`src/rtl/count_mon_pkg.sv`:
```
// Shared types for the counter monitor: FSM states, delta classes and the default step limit.
package count_mon_pkg;

   localparam int STEP_MAX_DEF = 15;

   typedef enum logic [1:0] {
      ST_EMPTY = 2'd0,
      ST_SEED  = 2'd1,
      ST_ACQ   = 2'd2,
      ST_LOCK  = 2'd3
   } mon_state_e;

   typedef enum logic [1:0] {
      DC_HOLD = 2'd0,
      DC_UP   = 2'd1,
      DC_DOWN = 2'd2,
      DC_JUMP = 2'd3
   } delta_class_e;

endpackage

```
`src/rtl/count_monitor_if.sv`:
```
// Sample/observation bundle between a counter source and the count monitor.
interface count_monitor_if;

   logic       sample_en;
   logic [7:0] cin;
   logic       clr_err;
   logic [3:0] step;
   logic       dir;
   logic       locked;
   logic       err;
   logic       jump;
   logic       stall;
   logic [7:0] err_count;

   modport master (
      output sample_en, cin, clr_err,
      input  step, dir, locked, err, jump, stall, err_count
   );

   modport slave (
      input  sample_en, cin, clr_err,
      output step, dir, locked, err, jump, stall, err_count
   );

endinterface

```
`src/rtl/count_delta_class.sv`:
```
// Classifies the modulo-256 difference between two counter samples as hold, up, down or jump.
module count_delta_class
   import count_mon_pkg::*;
#(
   parameter int STEP_MAX = STEP_MAX_DEF
) (
   input  logic [7:0]   i_cin,
   input  logic [7:0]   i_prev,
   output delta_class_e o_cls,
   output logic [3:0]   o_mag
);

   logic [7:0] w_delta;
   logic [3:0] w_neg;

   assign w_delta = i_cin - i_prev;
   // Low nibble of the negated delta equals the negation of the low nibble.
   assign w_neg   = 4'd0 - w_delta[3:0];

   always_comb begin
      o_cls = DC_JUMP;
      o_mag = 4'd0;
      if (w_delta == 8'd0) begin
         o_cls = DC_HOLD;
      end else if (int'(w_delta) <= STEP_MAX) begin
         o_cls = DC_UP;
         o_mag = w_delta[3:0];
      end else if (int'(w_delta) >= 256 - STEP_MAX) begin
         o_cls = DC_DOWN;
         o_mag = w_neg;
      end
   end

endmodule

```
`src/rtl/count_monitor.sv`:
```
// Watches a sampled 8-bit counter, locks onto a constant step/direction and flags
// stalls, jumps and step errors; step errors are tallied in a saturating counter.
module count_monitor
   import count_mon_pkg::*;
#(
   parameter int LOCK_CNT = 4,
   parameter int STEP_MAX = STEP_MAX_DEF
) (
   input  logic           clk,
   input  logic           reset,
   count_monitor_if.slave bus
);

   localparam logic [1:0] S_EMPTY = ST_EMPTY;
   localparam logic [1:0] S_SEED  = ST_SEED;
   localparam logic [1:0] S_ACQ   = ST_ACQ;
   localparam logic [1:0] S_LOCK  = ST_LOCK;
   localparam logic [3:0] LOCK_N  = 4'(LOCK_CNT);

   logic [1:0]   r_state;
   logic [7:0]   r_prev;
   logic [3:0]   r_cnt;
   logic [3:0]   r_step;
   logic         r_dir;
   logic         r_locked;
   logic         r_err;
   logic         r_jump;
   logic         r_stall;
   logic [7:0]   r_err_count;

   delta_class_e w_cls;
   logic [3:0]   w_mag;
   logic         w_is_step;
   logic         w_cls_dir;
   logic         w_match;
   logic [1:0]   w_nxt_state;
   logic [3:0]   w_nxt_cnt;
   logic [3:0]   w_nxt_step;
   logic         w_nxt_dir;
   logic         w_err;
   logic         w_jump;
   logic         w_stall;
   logic [7:0]   w_nxt_err_count;

   count_delta_class #(.STEP_MAX(STEP_MAX)) u_class (
      .i_cin  (bus.cin),
      .i_prev (r_prev),
      .o_cls  (w_cls),
      .o_mag  (w_mag)
   );

   assign w_is_step = (w_cls == DC_UP) || (w_cls == DC_DOWN);
   assign w_cls_dir = (w_cls == DC_DOWN);
   assign w_match   = w_is_step && (w_cls_dir == r_dir) && (w_mag == r_step);

   always_comb begin
      w_nxt_state = r_state;
      w_nxt_cnt   = r_cnt;
      w_nxt_step  = r_step;
      w_nxt_dir   = r_dir;
      w_err       = 1'b0;
      w_jump      = 1'b0;
      w_stall     = 1'b0;
      if (bus.sample_en) begin
         case (r_state)
            S_EMPTY: w_nxt_state = S_SEED;
            S_SEED: begin
               if (w_is_step) begin
                  w_nxt_state = S_ACQ;
                  w_nxt_step  = w_mag;
                  w_nxt_dir   = w_cls_dir;
                  w_nxt_cnt   = 4'd1;
               end
            end
            S_ACQ: begin
               if (w_cls == DC_JUMP) begin
                  w_nxt_state = S_SEED;
                  w_nxt_step  = 4'd0;
                  w_nxt_dir   = 1'b0;
                  w_nxt_cnt   = 4'd0;
               end else if (w_match) begin
                  w_nxt_cnt = r_cnt + 4'd1;
                  if (r_cnt + 4'd1 == LOCK_N) w_nxt_state = S_LOCK;
               end else if (w_is_step) begin
                  w_nxt_step = w_mag;
                  w_nxt_dir  = w_cls_dir;
                  w_nxt_cnt  = 4'd1;
               end
            end
            default: begin
               // Locked: any departure from the confirmed step raises exactly one event.
               if (w_cls == DC_JUMP) begin
                  w_jump      = 1'b1;
                  w_nxt_state = S_SEED;
                  w_nxt_step  = 4'd0;
                  w_nxt_dir   = 1'b0;
                  w_nxt_cnt   = 4'd0;
               end else if (w_cls == DC_HOLD) begin
                  w_stall = 1'b1;
               end else if (!w_match) begin
                  w_err       = 1'b1;
                  w_nxt_state = S_ACQ;
                  w_nxt_step  = w_mag;
                  w_nxt_dir   = w_cls_dir;
                  w_nxt_cnt   = 4'd1;
               end
            end
         endcase
      end
   end

   always_comb begin
      w_nxt_err_count = r_err_count;
      if (bus.clr_err) begin
         w_nxt_err_count = {7'd0, w_err};
      end else if (w_err && (r_err_count != 8'hFF)) begin
         w_nxt_err_count = r_err_count + 8'd1;
      end
   end

   always_ff @(posedge clk) begin
      if (reset) begin
         r_state     <= S_EMPTY;
         r_prev      <= 8'd0;
         r_cnt       <= 4'd0;
         r_step      <= 4'd0;
         r_dir       <= 1'b0;
         r_locked    <= 1'b0;
         r_err       <= 1'b0;
         r_jump      <= 1'b0;
         r_stall     <= 1'b0;
         r_err_count <= 8'd0;
      end else begin
         r_state     <= w_nxt_state;
         r_cnt       <= w_nxt_cnt;
         r_step      <= w_nxt_step;
         r_dir       <= w_nxt_dir;
         r_locked    <= (w_nxt_state == S_LOCK);
         r_err       <= w_err;
         r_jump      <= w_jump;
         r_stall     <= w_stall;
         r_err_count <= w_nxt_err_count;
         if (bus.sample_en) r_prev <= bus.cin;
      end
   end

   assign bus.step      = r_step;
   assign bus.dir       = r_dir;
   assign bus.locked    = r_locked;
   assign bus.err       = r_err;
   assign bus.jump      = r_jump;
   assign bus.stall     = r_stall;
   assign bus.err_count = r_err_count;

endmodule

```
`src/flat_wrapper.sv`:
```
// flat-port wrapper written by rule: the top's interface ports become plain ports
module count_monitor_flat import count_mon_pkg::*;
#(
   parameter int LOCK_CNT = 4,
   parameter int STEP_MAX = STEP_MAX_DEF
)
  (clk, reset, bus_sample_en, bus_cin, bus_clr_err, bus_step, bus_dir, bus_locked, bus_err, bus_jump, bus_stall, bus_err_count);
  count_monitor_if bus_i ();
  input  logic clk;
  input  logic reset;
  input wire logic [$bits(bus_i.sample_en)-1:0] bus_sample_en;
  input wire logic [$bits(bus_i.cin)-1:0] bus_cin;
  input wire logic [$bits(bus_i.clr_err)-1:0] bus_clr_err;
  output wire logic [$bits(bus_i.step)-1:0] bus_step;
  output wire logic [$bits(bus_i.dir)-1:0] bus_dir;
  output wire logic [$bits(bus_i.locked)-1:0] bus_locked;
  output wire logic [$bits(bus_i.err)-1:0] bus_err;
  output wire logic [$bits(bus_i.jump)-1:0] bus_jump;
  output wire logic [$bits(bus_i.stall)-1:0] bus_stall;
  output wire logic [$bits(bus_i.err_count)-1:0] bus_err_count;
  assign bus_i.sample_en = bus_sample_en;
  assign bus_i.cin = bus_cin;
  assign bus_i.clr_err = bus_clr_err;
  assign bus_step = bus_i.step;
  assign bus_dir = bus_i.dir;
  assign bus_locked = bus_i.locked;
  assign bus_err = bus_i.err;
  assign bus_jump = bus_i.jump;
  assign bus_stall = bus_i.stall;
  assign bus_err_count = bus_i.err_count;
  count_monitor #(.LOCK_CNT(LOCK_CNT), .STEP_MAX(STEP_MAX)) u_core (.clk(clk), .reset(reset), .bus(bus_i));
endmodule
```
`config.mk`:
```
export PLATFORM = ihp-sg13g2
export DESIGN_NAME = count_monitor_flat
export DESIGN_NICKNAME = d
export VERILOG_FILES = /design/src/rtl/count_mon_pkg.sv /design/src/rtl/count_monitor_if.sv /design/src/rtl/count_delta_class.sv /design/src/rtl/count_monitor.sv /design/src/flat_wrapper.sv
export SDC_FILE = /design/constraint.sdc
export NUM_CORES = 1
export LEC_CHECK = 0
export BUFFER_PORTS_ARGS = -buffer_cell sg13g2_buf_2
export CAP_MARGIN = 20
export CELL_PAD_IN_SITES_DETAIL_PLACEMENT = 1
export CELL_PAD_IN_SITES_GLOBAL_PLACEMENT = 1
export CORE_MARGIN = 17
export CORE_UTILIZATION = 41
export DETAILED_ROUTE_END_ITERATION = 16
export HOLD_SLACK_MARGIN = 0.06
export PLACE_DENSITY_LB_ADDON = 0.1
export SLEW_MARGIN = 20
export SYNTH_ARGS = -nofsm -noshare
export SYNTH_HDL_FRONTEND = slang
export SYNTH_SLANG_ARGS = --single-unit
export TNS_END_PERCENT = 50
```
`constraint.sdc`:
```
create_clock -name clk -period 1.9 [get_ports clk]
set_input_delay 0.095 -clock clk [delete_from_list [all_inputs] [get_ports clk]]
set_output_delay 0.095 -clock clk [all_outputs]
set_load 0.03 [all_outputs]
```
* Word-level counts from Yosys, hierarchy flattened
Cells that the tools add are included.
Storage, ports and cells: bits in writable memories 0, memories 0, register bits after elaboration 31, ROM bits 0, bits in latches 0, output and inout port bits 17, bits of input ports 12
Operators by class: reduce and logical (&&, ||, !) cells 14, divide/modulo/power cells 0, bitwise logic cells 2, $lt $le $gt $ge 2, muxes and demuxes 45, equal/unequal tests 14, $mul 0, shift operators 0, add/subtract/negate cells 4
Operators by type and width (number):
- 4-bit two-way mux | 15
- 4-bit one-hot mux with 3 select lines | 2
- 2-bit two-way mux | 10
- 1-bit two-way mux | 16
- 8-bit by 1-bit adder with 8-bit output (second input constant) | 1
- 2-bit equality test (second input constant) | 4
- 8-bit >= comparator (second input constant) | 1
- 8-bit by 4-bit <= comparator with 1-bit output (second input constant) | 1
- 8-bit zero test | 1
- 8-bit != test (second input constant) | 1
- 8-bit subtractor | 1
- 3-bit != test (second input constant) | 2
- 2-bit one-hot mux with 3 select lines | 1
- 6-bit OR reduction | 1
- 5-bit AND reduction | 1
- 5-bit OR reduction | 1
- 4-bit by 1-bit adder with 4-bit output (second input constant) | 1
- 2-bit by 1-bit equality test with 1-bit output (second input constant) | 2
- 4-bit by 3-bit equality test with 1-bit output (second input constant) | 1
- 4-bit equality test | 1
- 2-bit zero test | 2
- 4-bit by 3-bit != test with 1-bit output (second input constant) | 1
- 4-bit != test (second input constant) | 1
- 4-bit AND reduction | 1
- other kinds (9) | 12

* Depth between registers and ports, before layout
Gate-level depths: netlist of run 1.
word-level depth 17, mapped depth 15, gate-level depth less buffers 11

* Cells and area by module
Synthesis of run 1 repeated with hierarchy kept, for this count alone.
Second synthesis, totals: cells, all modules 267, area, all modules 3808.3 µm²
Modules (own cells, without submodules):
- count_monitor | times used 1, seq. area each 1518.7 µm², cells each 192, area each 3002.8 µm²
- count_delta_class | times used 1, seq. area each 0.0 µm², cells each 75, area each 805.5 µm²

* Least setup slack after synthesis of run 1
Ideal clock, no wire load.
kind reg-to-reg, start register u_core.r_prev[0], end register u_core.r_err_count[1] (netlist: u_core.bus.err_count[1]), path buffers 3, cell stages (with the launch flop) 15, required time 1.776 ns, slack -0.161 ns, arrival 1.937 ns, period minus slack after synthesis 2.061 ns, path through dfrbpq_1 -> nor2b_2 -> a221oi_1 -> buf_4 -> o21ai_1 -> nand3_1 -> a221oi_1 -> buf_1 -> nor2_2 -> mux2_1 -> nand4_1 -> nor3_2 -> buf_8 -> o21ai_1 -> a21oi_2
Between the ends: word-level cells in the longest chain between the ends 15
Ends and longest elaborated chain:
- from (decl) | line count_monitor.sv:21 | logic [7:0] r_prev;
- from (signal assigned) | line count_monitor.sv:143 | if (bus.sample_en) r_prev <= bus.cin;
- 8-bit subtractor (*) | line count_delta_class.sv:16 | assign w_delta = i_cin - i_prev;
- 8-bit >= comparator | line count_delta_class.sv:28 | end else if (int'(w_delta) >= 256 - STEP_MAX) begin
- 1-bit two-way mux | line count_delta_class.sv:28
- 2-bit two-way mux | line count_delta_class.sv:25 | end else if (int'(w_delta) <= STEP_MAX) begin
- 2-bit two-way mux | line count_delta_class.sv:23 | if (w_delta == 8'd0) begin
- 2-bit equality test or 2-bit by 1-bit equality test with 1-bit output (tied branches) | line count_monitor.sv:52, count_monitor.sv:53
- 1-bit equality test or 1-bit logical OR (tied branches) | line count_monitor.sv:54, count_monitor.sv:52
- 1-bit logical AND (2 in a row) | line count_monitor.sv:54 | assign w_match = w_is_step && (w_cls_dir == r_dir) && (w_mag == r_step);
- 1-bit two-way mux | line count_monitor.sv:100 | end else if (!w_match) begin
- 1-bit two-way mux | line count_monitor.sv:98 | end else if (w_cls == DC_HOLD) begin
- 1-bit two-way mux (*) | line count_monitor.sv:92 | if (w_cls == DC_JUMP) begin
- 1-bit two-way mux (*) | line count_monitor.sv:65 | case (r_state)
- 1-bit two-way mux (*) | line count_monitor.sv:64 | if (bus.sample_en) begin
- 1-bit logical AND (*) | line count_monitor.sv:116 | end else if (w_err && (r_err_count != 8'hFF)) begin
- to (signal assigned) | line count_monitor.sv:142 | r_err_count <= w_nxt_err_count;
- to (decl) | line count_monitor.sv:29 | logic [7:0] r_err_count;
Every way passes the cells marked *; elsewhere a longest branch is shown, timed or not. A chain may end at the register's enable or synchronous reset.

* Worst setup path in the final report of run 1
start register u_core.r_prev[0], end register u_core.r_step[1] (netlist: u_core.bus.step[1])
Between the ends: word-level cells in the longest chain between the ends 11
Ends and longest elaborated chain:
- 8-bit subtractor (*) | line count_delta_class.sv:16
- 8-bit >= comparator | line count_delta_class.sv:28
- 1-bit two-way mux | line count_delta_class.sv:28
- 2-bit two-way mux | line count_delta_class.sv:25
- 2-bit two-way mux | line count_delta_class.sv:23
- 2-bit by 1-bit equality test with 1-bit output or 2-bit equality test (tied branches) | line count_monitor.sv:52, count_monitor.sv:53
- 1-bit logical OR or 1-bit equality test (tied branches) | line count_monitor.sv:52, count_monitor.sv:54
- 4-bit two-way mux or 1-bit logical AND (tied branches) | line count_monitor.sv:68, count_monitor.sv:84, count_monitor.sv:54
- 4-bit two-way mux or 1-bit logical AND (tied branches) | line count_monitor.sv:81, count_monitor.sv:54
- 4-bit two-way mux or 3-bit != test (tied branches)
- 4-bit one-hot mux with 3 select lines or 5-bit AND reduction (tied branches)
- to (signal assigned) | line count_monitor.sv:136 | r_step <= w_nxt_step;
- to (decl) | line count_monitor.sv:23 | logic [3:0] r_step;
Every way passes the cells marked *; elsewhere a longest branch is shown, timed or not. The select of a mux whose other input is x is not followed.

==> results of run 1 <==
## cells in the mapped netlist, types with 10 or more instances
cell type  count  share of area
inv_1         19          0.021
dfrbpq_1      31           0.31
and2_1        12          0.022
nand2b_1      22          0.041
nor2_1        20          0.030
nor3_1        18          0.033
nand2_1       33          0.049
nor2b_1       18          0.033
buf_1         14          0.021
a22oi_1       16          0.036
nand4_1       10          0.022
nand3_1       15          0.028
a21oi_1       25          0.047
or3_1         11          0.029
o21ai_1       38          0.071
## worst paths after layout
| check | from | end | slack, ps |
|---|---|---|---|
| worst max-delay path | u_core.r_prev[0]$_SDFFE_PP0P_ | u_core.bus.step[1]$_SDFFE_PP0P_ | -320 |
| worst min-delay path | bus_cin[4] | u_core.r_prev[4]$_SDFFE_PP0P_ | 70 |
| worst max register to register | u_core.r_prev[0]$_SDFFE_PP0P_ | u_core.bus.step[1]$_SDFFE_PP0P_ | -320 |
| worst min register to register | u_core.bus.err_count[6]$_SDFFE_PP0P_ | u_core.bus.err_count[6]$_SDFFE_PP0P_ | 310 |
## state kept, by name, summed over array words and instances, names as in the netlist
name	flops
u_core.bus.err	1
u_core.bus.stall	1
u_core.bus.locked	1
u_core.r_prev	8
u_core.bus.dir	1
u_core.r_cnt	4
u_core.bus.jump	1
u_core.bus.err_count	8
u_core.r_state	2
u_core.bus.step	4
## stage by stage
stage | hold slack [ps] | util | area [µm²] | instances | setup slack, ps
detailed placement | 296 | 0.516 | 5930 | 508 | -370
global route | 75.3 | 0.546 | 6270 | 537 | -479
finish | 72.6 | 0.546 | 6270 | 537 | -322
floorplan | 203 | - | 5100 | 404 | -90.2
global placement | 288 | 0.516 | 5930 | 508 | -241
CTS | 66.4 | 0.537 | 6160 | 526 | -269
## cell usage in the layout (no fill, tap or decap), drive strengths merged
cell type,n
a21oi,32
dfrbpq,31
or3,11
nand3,15
and3,3
nor2,22
inv,20
o21ai,38
nand4,10
and2,12
a221oi,8
nor3,19
buf,152
nor4,7
or4,4
a21o,5
mux2,5
xor2,5
or2,5
a22oi,16
nor2b,19
nand2,33
xnor2,9
nand2b,22
and4,2
tiehi,31
dlygate4sd3,1
## where the power goes
group | internal, mW | switching (mW) | total [mW]
clock | 0.174 | 0.160 | 0.334
combinational | 0.183 | 0.230 | 0.413
sequential | 0.901 | 0.00851 | 0.909
## per-layer routing
| layer | up-vias | global-route usage |
|---|---|---|
| Metal3 | 57 | 0.127 |
| Metal5 | - | 0 |
| Metal4 | 0 | 0 |
| Metal1 | 1649 | - |
| Metal2 | 1414 | 0.210 |
## final cells by class
| cell class | instances | area [µm²] |
|---|---|---|
| fillers | 891 | 5210 |
| multi-input cells | 302 | 3070 |
| flip-flops and latches | 31 | 1520 |
| repair buffers | 144 | 1220 |
| tie cells | 31 | 225 |
| clock buffers | 9 | 131 |
| inverters | 19 | 103 |
| clock inverters | 1 | 5.44 |
## cell families after synthesis
kind of cell    share of synthesized area
xor+xnor                           0.0417
compound gates                      0.210
flops                               0.311
simple gates                        0.351
mux                                0.0186
other cells                       0.00149
buf+inv                            0.0651
## critical path: stages, from the launching register on
cell and delay [ps]:
dfrbpq_1 190, nor2b_2 120, a221oi_1 100, buf_2 110
buf_2 80, o21ai_1 160, nand3_1 120, a221oi_1 180
buf_4 160, nor3_2 40, buf_2 80, a21o_1 120
and2_1 100, a221oi_1 220, buf_2 160, a22oi_1 80
o21ai_1 60
## what timing repair did
action                                  4_1_cts  5_1_grt
setup buffers                                 7       11
hold buffers                                  1        0
resized for setup                             6        7
pin swaps                                    34       15
endpoints found under the setup margin       22       23
endpoints found under the hold margin         1        0
==> run_results.csv, run 1 <==
group,metric,value,unit
final_layout,num-nets-final,550,
global_routing,grt_usage,0.0819,
final_layout,diodes,0,
yosys,post_synth.cell_area_avg,13.0,µm²
die,pin_count,29,
die,die_y,143,µm
power_and_ir_drop,post-layout-total-power,1.66,mW
flow_run,max_cap_viol_count,0,
yosys,synth-seq-cells,31,
setup_path,endpoint_kind,"flip-flop",
drt,drc_errors,0,
drt,finalWirelength,12.0,mm
hold_path,worst_hold_path.num_cells,3,
final_layout,post_route_cells_drive_above_1_share,0.145,
global_routing,grt_pass1_vias,3270,
yosys,fraction_of_the_yosys_area_taken_by_sequential_cells,0.311,
die,n_tap_cell,0,
die,std_cell_rows,28,
setup_path,cp.arrival,2300,ps
yosys,post_synth_num_cell_types,34,
placement,port_buffers,28,
drt,dr_total_vias,3120,
placement,replace_congestion,0.485,
drt,routedLengthmetal2,6.67,mm
timing,tightestPinTransition,237,ps
setup_path,criticalPathCategory,"reg -> reg",
hold_path,hp-class,"in -> reg",
clocking,h-tree-depth,3,
status,result_of_the_run,"finished, violations left",
drt,top_layer_used,"Metal4",
drt,wl_cell,22.3,µm
timing,fin_worst_skew,7.56,ps
setup_path,worstPathRequired,1980,ps
power_and_ir_drop,pwr_density_cell,264,nW/µm²
timing,maxClockFrequency,0.450,GHz
die,initial_core_utilization,0.425,
global_routing,grt_remaining_overflow,0,
drt,ant_nets,0,
clocking,clk-insertion-delay-late,220,ps
power_and_ir_drop,max-vdd-ir-drop,2.07,mV
timing,timing_hold_violations_final,0,
timing,final_period_minus_worst_setup_slack,2220,ps
global_routing,grt_pass1_wl,19.4,mm
clocking,cts_tree,"done",
timing,period_share,1.17,
timing,slew_viol_final,0,
setup_path,r2r.worst_path.cells,16,
setup_path,critical_path_peak_fanout,8,
clocking,ctsRootBufferMaster,"buf_4",
timing,layout_setup_ws,-322,ps
placement,place_hpwl,9.53,mm
status,violations,"setup timing",
clocking,cts.clk_slew.worst_paths,40,ps
clocking,cts_buffers,9,
timing,setup-tns-final,-5980,ps
drt,metal4_length,248,µm
yosys,synthesis.instances,374,
clocking,clk_path_buf_depth,2,
die,chipWidth,143,µm
final_layout,syn2layout_area_growth,28.5,%
setup_path,critPathLaunchType,"flip-flop",
clocking,clock_sinks,31,
timing,unrepaired_setup_endpoints_after_global_routing,"true",
drt,drt-vias-per-instance,5.81,
global_routing,grt_max_degree,9,
timing,max_fanout_violation_count,0,
drt,dr.pass1.iters,4,
timing,worst_slew_margin_rel,0.905,
drt,detail_route.iter0.violations,202,
die,die_ar,20500,µm²
drt,metal3_length,5.05,mm
power_and_ir_drop,cellLeakagePower,293,nW
timing,setup_viol_count_final,21,
die,fp.coreArea,11500,µm²
yosys,synth.yosys.warnings,1,
yosys,post_synthesis_instance_area,4880,µm²
yosys,ys.flop_type,"dfrbpq_1",
global_routing,initial_antenna_violation_count,0,
(Power assumes the default switching activity.)
==> inputs of run 2 (changes only) <==
--- a/config.mk
+++ b/config.mk
@@ -5,6 +5,7 @@
 export SDC_FILE = /design/constraint.sdc
 export NUM_CORES = 1
 export LEC_CHECK = 0
+export ABC_AREA = 1
 export BUFFER_PORTS_ARGS = -buffer_cell sg13g2_buf_2
 export CAP_MARGIN = 20
 export CELL_PAD_IN_SITES_DETAIL_PLACEMENT = 1
==> run 2 against run 1 <==
Net effect: the run still ends with setup timing unresolved; cell count fell by 23%; wire length down 33%; cell area shrank 20%; combinational power shrank 27%; largest cell class unchanged; sequential cell count is the same; count of clock-buffer cells in the layout up 6; total power shrank 3.7%; global-route usage shrank 1.4 points; via count fell by 33%; sequential share of layout area increased by 6.2 points; largest power group unchanged.
==> run_results.csv, run 2 <==
group,metric,value,unit
drt,drt-vias-per-instance,4.99,
final_layout,final_area,5000,µm²
die,die_y,130,µm
setup_path,criticalPathCategory,"reg -> reg",
yosys,yosys-top-cells-count,"nand2_1 (53), dfrbpq_1 (31), inv_1 (26), nand3_1 (26), a21oi_1 (25)",
clocking,h-tree-depth,3,
clocking,clk-insertion-delay-late,230,ps
hold_path,hp-class,"in -> reg",
timing,tightestPinTransition,293,ps
final_layout,final-seq-area,1520,µm²
setup_path,endpoint_kind,"flip-flop",
yosys,netlist.area_leader.share,0.403,
final_layout,commonest_non_fill_non_tap_cell_in_the_layout,"buf_1",
die,pin_count,29,
setup_path,critical_path_peak_fanout,6,
clocking,cts_buffers,9,
global_routing,grt_max_degree,9,
die,n_tap_cell,0,
timing,slew_viol_final,0,
global_routing,grt_pass1_vias,2252,
yosys,post_synthesis_instance_area,3770,µm²
clocking,cts_tree,"done",
yosys,yosys.cell_count.top_type,"nand2_1",
power_and_ir_drop,cellLeakagePower,205,nW
final_layout,syn2layout_area_growth,32.6,%
power_and_ir_drop,max-vdd-ir-drop,2.77,mV
placement,place_hpwl,6.28,mm
drt,drc_errors,0,
hold_path,worst_hold_path.num_cells,3,
drt,detail_route.iter0.violations,80,
setup_path,timing.critical_path.slowest_cell_delay,180,ps
clocking,cts.clk_slew.worst_paths,40,ps
setup_path,critPathLaunchType,"flip-flop",
yosys,post_synth.cell_area_avg,13.4,µm²
flow_run,max_cap_viol_count,0,
die,fp.coreArea,8670,µm²
drt,finalWirelength,8.05,mm
global_routing,grt_usage,0.0675,
placement,port_buffers,28,
drt,wl_cell,19.4,µm
die,std_cell_rows,24,
setup_path,critical_path.n_buffers_inverters,3,
global_routing,grt_pass1_wl,13.2,mm
timing,setup_viol_count_final,20,
status,violations,"setup timing",
final_layout,post_route_cells_drive_above_1_share,0.219,
placement,replace_congestion,0.475,
yosys,synthesis.instances,281,
timing,layout_setup_ws,-255,ps
yosys,ys.flop_type,"dfrbpq_1",
global_routing,grt_remaining_overflow,0,
drt,routedLengthmetal2,4.85,mm
timing,max_fanout_violation_count,0,
yosys,synth_area_leader_cell,"dfrbpq_1",
final_layout,num-nets-final,423,
die,initial_core_utilization,0.435,
clocking,clk_path_buf_depth,2,
timing,period_share,1.13,
final_layout,footprint_of_the_multi_input_gates,2130,µm²
power_and_ir_drop,pwr_density_cell,319,nW/µm²
yosys,synth-seq-cells,31,
clocking,clock_sinks,31,
setup_path,r2r.worst_path.cells,29,
setup_path,top_family_by_delay_on_critical_path,"simple AND/OR/NAND/NOR gates",
final_layout,fill_cells,662,
yosys,post_synth_main_area_contributors,"dfrbpq_1 (40%), nand2_1 (10%), nand3_1 (6.3%), a21oi_1 (6.0%), xnor2_1 (5.4%)",
drt,metal3_length,3.05,mm
timing,timing_hold_violations_final,0,
final_layout,diodes,0,
drt,dr_total_vias,2075,
final_layout,highest_count_cells_in_the_layout_ignoring_fill_and_taps,"buf_1 (57), nand2_1 (43), buf_2 (35), tiehi (31), dfrbpq_1 (30)",
drt,metal4_length,153,µm
timing,fin_worst_skew,8.25,ps
timing,final_period_minus_worst_setup_slack,2160,ps
yosys,fraction_of_the_yosys_area_taken_by_sequential_cells,0.403,
setup_path,number_of_gates_on_the_worst_path_with_buffers_counted,29,
timing,maxClockFrequency,0.464,GHz
yosys,synth.yosys.warnings,1,
yosys,post_synth_num_cell_types,26,
drt,ant_nets,0,
clocking,ctsRootBufferMaster,"buf_4",
drt,dr.pass1.iters,4,
final_layout,postLayoutCoreUtil,0.577,
timing,unrepaired_setup_endpoints_after_global_routing,"true",
status,result_of_the_run,"finished, violations left",
setup_path,cp.arrival,2250,ps
placement,post_dp_cell_area,4580,µm²
die,chipWidth,130,µm
setup_path,crit_path_max_delay_cell_type,"dfrbpq_1",
setup_path,critPathMostFrequentCell,"nand2_2",
timing,worst_slew_margin_rel,0.883,
setup_path,worstPathRequired,1990,ps
global_routing,initial_antenna_violation_count,0,
die,die_ar,16900,µm²
power_and_ir_drop,post-layout-total-power,1.59,mW
-- run 2: cell count changes in the layout (fill, tap and decap cells not counted), moves of 11 or more --
cell and delta:
a22oi_1 -13, and2_1 -11, buf_1 -35, nand2_2 +28, nand2b_1 -18, nand3_1 +11
nor2b_1 -13, o21ai_1 -24, or3_1 -11
-- run 2: cells by family after synthesis --
kind of cell,share of synthesized area
flip-flops,0.403
AO/OA/AOI/OAI,0.116
XOR/XNOR,0.0924
AND/OR/NAND/NOR,0.339
buffers and inverters,0.0481
other,0.00192
-- run 2: area by class of cell --
cell class / count / area share
multi-input cells: 218 / 0.425
flip-flops and latches: 31 / 0.304
repair buffers: 92 / 0.158
tie cells: 31 / 0.0450
clock buffers: 15 / 0.0348
inverters: 28 / 0.0319
clock inverters: 1 / 0.00109
-- run 2: through the flow --
step                setup slack, ps  setup TNS [ps]  hold slack [ps]  cells
floorplan                     -57.4            -321              154    311
global placement               -178           -2440              272    383
detailed placement             -267           -4310              272    383
CTS                            -243           -4000             73.0    413
finish                         -255           -4490             95.1    416
global route                   -529          -10050             76.9    416
-- run 2: final timing paths --
path,start,end,slack (ps)
min reg2reg,u_core.bus.err_count[6]$_SDFFE_PP0P_,u_core.bus.err_count[6]$_SDFFE_PP0P_,300
max reg2reg,u_core.r_prev[1]$_SDFFE_PP0P_,u_core.bus.locked$_SDFF_PP0_,-260
min,bus_cin[6],u_core.r_prev[6]$_SDFFE_PP0P_,100
max,u_core.r_prev[1]$_SDFFE_PP0P_,u_core.bus.locked$_SDFF_PP0_,-260
-- run 2: worst register-to-register path: cells and delay by family (launching register included) --
family,cells,stage delay (ps)
buf+inv,3,210
flops,1,180
simple gates,25,1550
compound gates,1,100
-- run 2: where the power goes --
| part | total (mW) | switching, mW | internal, mW |
|---|---|---|---|
| registers | 0.911 | 0.00966 | 0.902 |
| clock network | 0.381 | 0.171 | 0.210 |
| logic | 0.302 | 0.174 | 0.128 |
-- run 2: layer usage --
metal   track usage  up-vias  share of wire
Metal4            0        0          0.019
Metal3       0.0948       20           0.38
Metal1            -     1178              -
Metal2        0.188      877           0.60
Metal5            0        -              0
-- run 2: repair_timing --
item / CTS / global route
hold endpoints to repair: 4 / 0
endpoints found under the setup margin: 20 / 21
hold buffers: 3 / 0
resized for setup: 4 / 13
pin swaps: 9 / 8
setup buffers: 11 / 3
==> inputs of run 3 (changes only) <==
--- a/config.mk
+++ b/config.mk
@@ -14,7 +14,7 @@
 export CORE_UTILIZATION = 41
 export DETAILED_ROUTE_END_ITERATION = 16
 export HOLD_SLACK_MARGIN = 0.06
-export PLACE_DENSITY_LB_ADDON = 0.1
+export PLACE_DENSITY = 0.82
 export SLEW_MARGIN = 20
 export SYNTH_ARGS = -nofsm -noshare
 export SYNTH_HDL_FRONTEND = slang
==> run 3 against run 2 <==
Net effect: the run still ends with setup timing unresolved; combinational power grew 4%; count of clock-buffer cells in the layout unchanged; cell count is 1.4% higher; maximum frequency fell by 2.4%; sequential share of layout area down 0.20 points; highest routed layer unchanged.
==> run_results.csv, run 3 (same netlist as run 2, synthesis figures left out) <==
group,metric,value,unit
drt,dr_total_vias,2166,
die,pin_count,29,
final_layout,syn2layout_area_growth,33.4,%
status,violations,"setup timing",
timing,hold-worst-slack,92.6,ps
timing,worst_slew_margin_rel,0.887,
setup_path,critPathLaunchType,"flip-flop",
timing,timing_hold_violations_final,0,
global_routing,grt_max_degree,9,
clocking,cts_buffers,9,
clocking,ctsRootBufferMaster,"buf_4",
drt,drt-vias-per-instance,5.13,
power_and_ir_drop,power.net_switching,0.374,mW
timing,tightestPinTransition,283,ps
clocking,cts.clk_slew.worst_paths,40,ps
final_layout,final_area,5030,µm²
final_layout,highest_count_cells_in_the_layout_ignoring_fill_and_taps,"buf_1 (64), nand2_1 (46), buf_2 (34), tiehi (31), dfrbpq_1 (30)",
global_routing,grt_remaining_overflow,0,
final_layout,diodes,0,
setup_path,endpoint_kind,"flip-flop",
timing,fin_worst_skew,6.20,ps
power_and_ir_drop,clock_power_share,0.243,
final_layout,post_route_cells_drive_above_1_share,0.211,
hold_path,min_delay_worst_endpoint,"u_core.r_prev[4]$_SDFFE_PP0P_",
setup_path,r2r-start,"u_core.r_prev[1]$_SDFFE_PP0P_",
setup_path,timing.critical_path.slowest_cell_delay,180,ps
die,std_cell_rows,24,
setup_path,crit_path_max_delay_cell_type,"dfrbpq_1",
placement,port_buffers,28,
die,initial_core_utilization,0.435,
timing,final_period_minus_worst_setup_slack,2210,ps
setup_path,worstPathRequired,2010,ps
drt,ant_nets,0,
flow_run,max_cap_viol_count,0,
power_and_ir_drop,post-layout-total-power,1.62,mW
setup_path,number_of_gates_on_the_worst_path_with_buffers_counted,26,
power_and_ir_drop,share_comb_of_total_power,0.195,
clocking,clk-insertion-delay-late,230,ps
drt,wl_cell,20.1,µm
placement,post_dp_cell_area,4560,µm²
power_and_ir_drop,power.share.switching,0.231,
timing,period_share,1.16,
drt,finalWirelength,8.47,mm
timing,unrepaired_setup_endpoints_after_global_routing,"true",
timing,max_fanout_violation_count,0,
die,die_ar,16900,µm²
drt,dr.pass1.iters,6,
clocking,clk_path_buf_depth,2,
power_and_ir_drop,p_int,1.24,mW
final_layout,commonest_non_fill_non_tap_cell_in_the_layout,"buf_1",
placement,replace_congestion,0.477,
hold_path,hold_path_startpoint,"bus_cin[4]",
die,fp.coreArea,8670,µm²
clocking,cts_tree,"done",
drt,detail_route.iter0.violations,97,
status,result_of_the_run,"finished, violations left",
global_routing,grt_pass1_wl,13.7,mm
timing,setup_viol_count_final,21,
hold_path,worst_hold_path.num_cells,3,
setup_path,r2r.worst_path.cells,26,
hold_path,hp-class,"in -> reg",
setup_path,critical_path.n_buffers_inverters,3,
final_layout,num-nets-final,429,
die,n_tap_cell,0,
setup_path,criticalPathCategory,"reg -> reg",
drt,drc_errors,0,
power_and_ir_drop,max-vdd-ir-drop,4.69,mV
global_routing,grt_pass1_vias,2278,
clocking,clock_sinks,31,
timing,maxClockFrequency,0.453,GHz
final_layout,postLayoutCoreUtil,0.581,
power_and_ir_drop,power.share.sequential,0.563,
setup_path,r2r-end,"u_core.bus.err_count[6]$_SDFFE_PP0P_",
setup_path,critical_path_peak_fanout,7,
power_and_ir_drop,cellLeakagePower,196,nW
placement,place_hpwl,6.19,mm
power_and_ir_drop,pwr_density_cell,322,nW/µm²
timing,slew_viol_final,0,
global_routing,initial_antenna_violation_count,0,
setup_path,critPathMostFrequentCell,"nand2_2",
die,die_y,130,µm
setup_path,cp.arrival,2320,ps
die,chipWidth,130,µm
setup_path,ff2ff_setup_slack,-310,ps
setup_path,top_family_by_delay_on_critical_path,"simple AND/OR/NAND/NOR gates",
global_routing,grt_usage,0.0698,
clocking,h-tree-depth,3,
timing,layout_setup_ws,-308,ps
[run 3: cell count changes in the layout (fill, tap and decap cells not counted), sizes merged]
cell / before / now
buf: 104 / 109
dlygate4sd3: 3 / 4
[run 3: worst register-to-register path: stages, from the launching register on]
cell and delay [ps]:
dfrbpq_1 180, inv_2 40, nor2_2 40, o21ai_1 130, nand2_1 110, nand2_2 60, nand2_2 60, nand2_2 50
nand2_2 50, nand2_2 50, nand2_2 60, nand2_2 50, nand2_2 90, nand3_1 70, nand2_2 110, nor2b_2 100
nand2_2 80, buf_1 80, nand3_1 40, nand2_2 60, nor2b_2 100, nand2_2 60, nand2_2 80, nor2b_2 140
buf_1 120, a21oi_1 60, nor2_1 50
[run 3: layout make-up]
cell class / instances / area [µm²]
Fill cell: 665 / 3630
Multi-Input combinational cell: 218 / 2120
Sequential cell: 31 / 1520
Timing Repair Buffer: 98 / 824
Tie cell: 31 / 225
Clock buffer: 15 / 174
Inverter: 28 / 160
Clock inverter: 1 / 5.44
[run 3: metal layers]
layer   GRT usage  vias to the layer above  routed length, µm
Metal1          -                     1187                  -
Metal3     0.0965                        9               3250
Metal5          0                        -                  0
Metal4          0                        0                 54
Metal2      0.196                      970               5170
[run 3: how the worst max path moves through the flow]
stage	from	endpoint	slack (ps)
global route	u_core.r_prev[1]$_SDFFE_PP0P_	u_core.bus.err_count[6]$_SDFFE_PP0P_	-540
CTS	u_core.r_prev[0]$_SDFFE_PP0P_	u_core.bus.err_count[7]$_SDFFE_PP0P_	-230
global placement	u_core.r_prev[1]$_SDFFE_PP0P_	u_core.r_cnt[2]$_SDFFE_PP0P_	-170
finish	u_core.r_prev[1]$_SDFFE_PP0P_	u_core.bus.err_count[6]$_SDFFE_PP0P_	-310
detailed placement	u_core.r_prev[1]$_SDFFE_PP0P_	u_core.bus.err_count[2]$_SDFFE_PP0P_	-290
floorplan	u_core.r_prev[0]$_SDFFE_PP0P_	u_core.bus.step[0]$_SDFFE_PP0P_	-60
[run 3: stage by stage]
step                setup slack [ps]  std cells  setup TNS (ps)
floorplan                      -57.4        311            -321
global placement                -174        380           -2820
detailed placement              -292        380           -4890
CTS                             -233        417           -4060
global route                    -538        422          -10050
finish                          -308        422           -5670
[run 3: power by group through the flow]
| stage | Combinational (mW) | Clock [mW] | Sequential (mW) |
|---|---|---|---|
| final | 0.315 | 0.393 | 0.911 |
| after CTS | 0.301 | 0.396 | 0.910 |
| after detailed placement | 0.273 | 0 | 0.921 |
| after global placement | 0.263 | 0 | 0.920 |
| after global routing | 0.353 | 0.423 | 0.911 |
| after floorplan | 0.178 | 0 | 0.921 |
[run 3: what timing repair did]
action / in CTS / in global routing
resized for setup: 7 / 10
hold buffers: 4 / 0
pin swaps: 10 / 11
hold endpoints to repair: 3 / 0
setup buffers: 17 / 6
endpoints found under the setup margin: 20 / 21
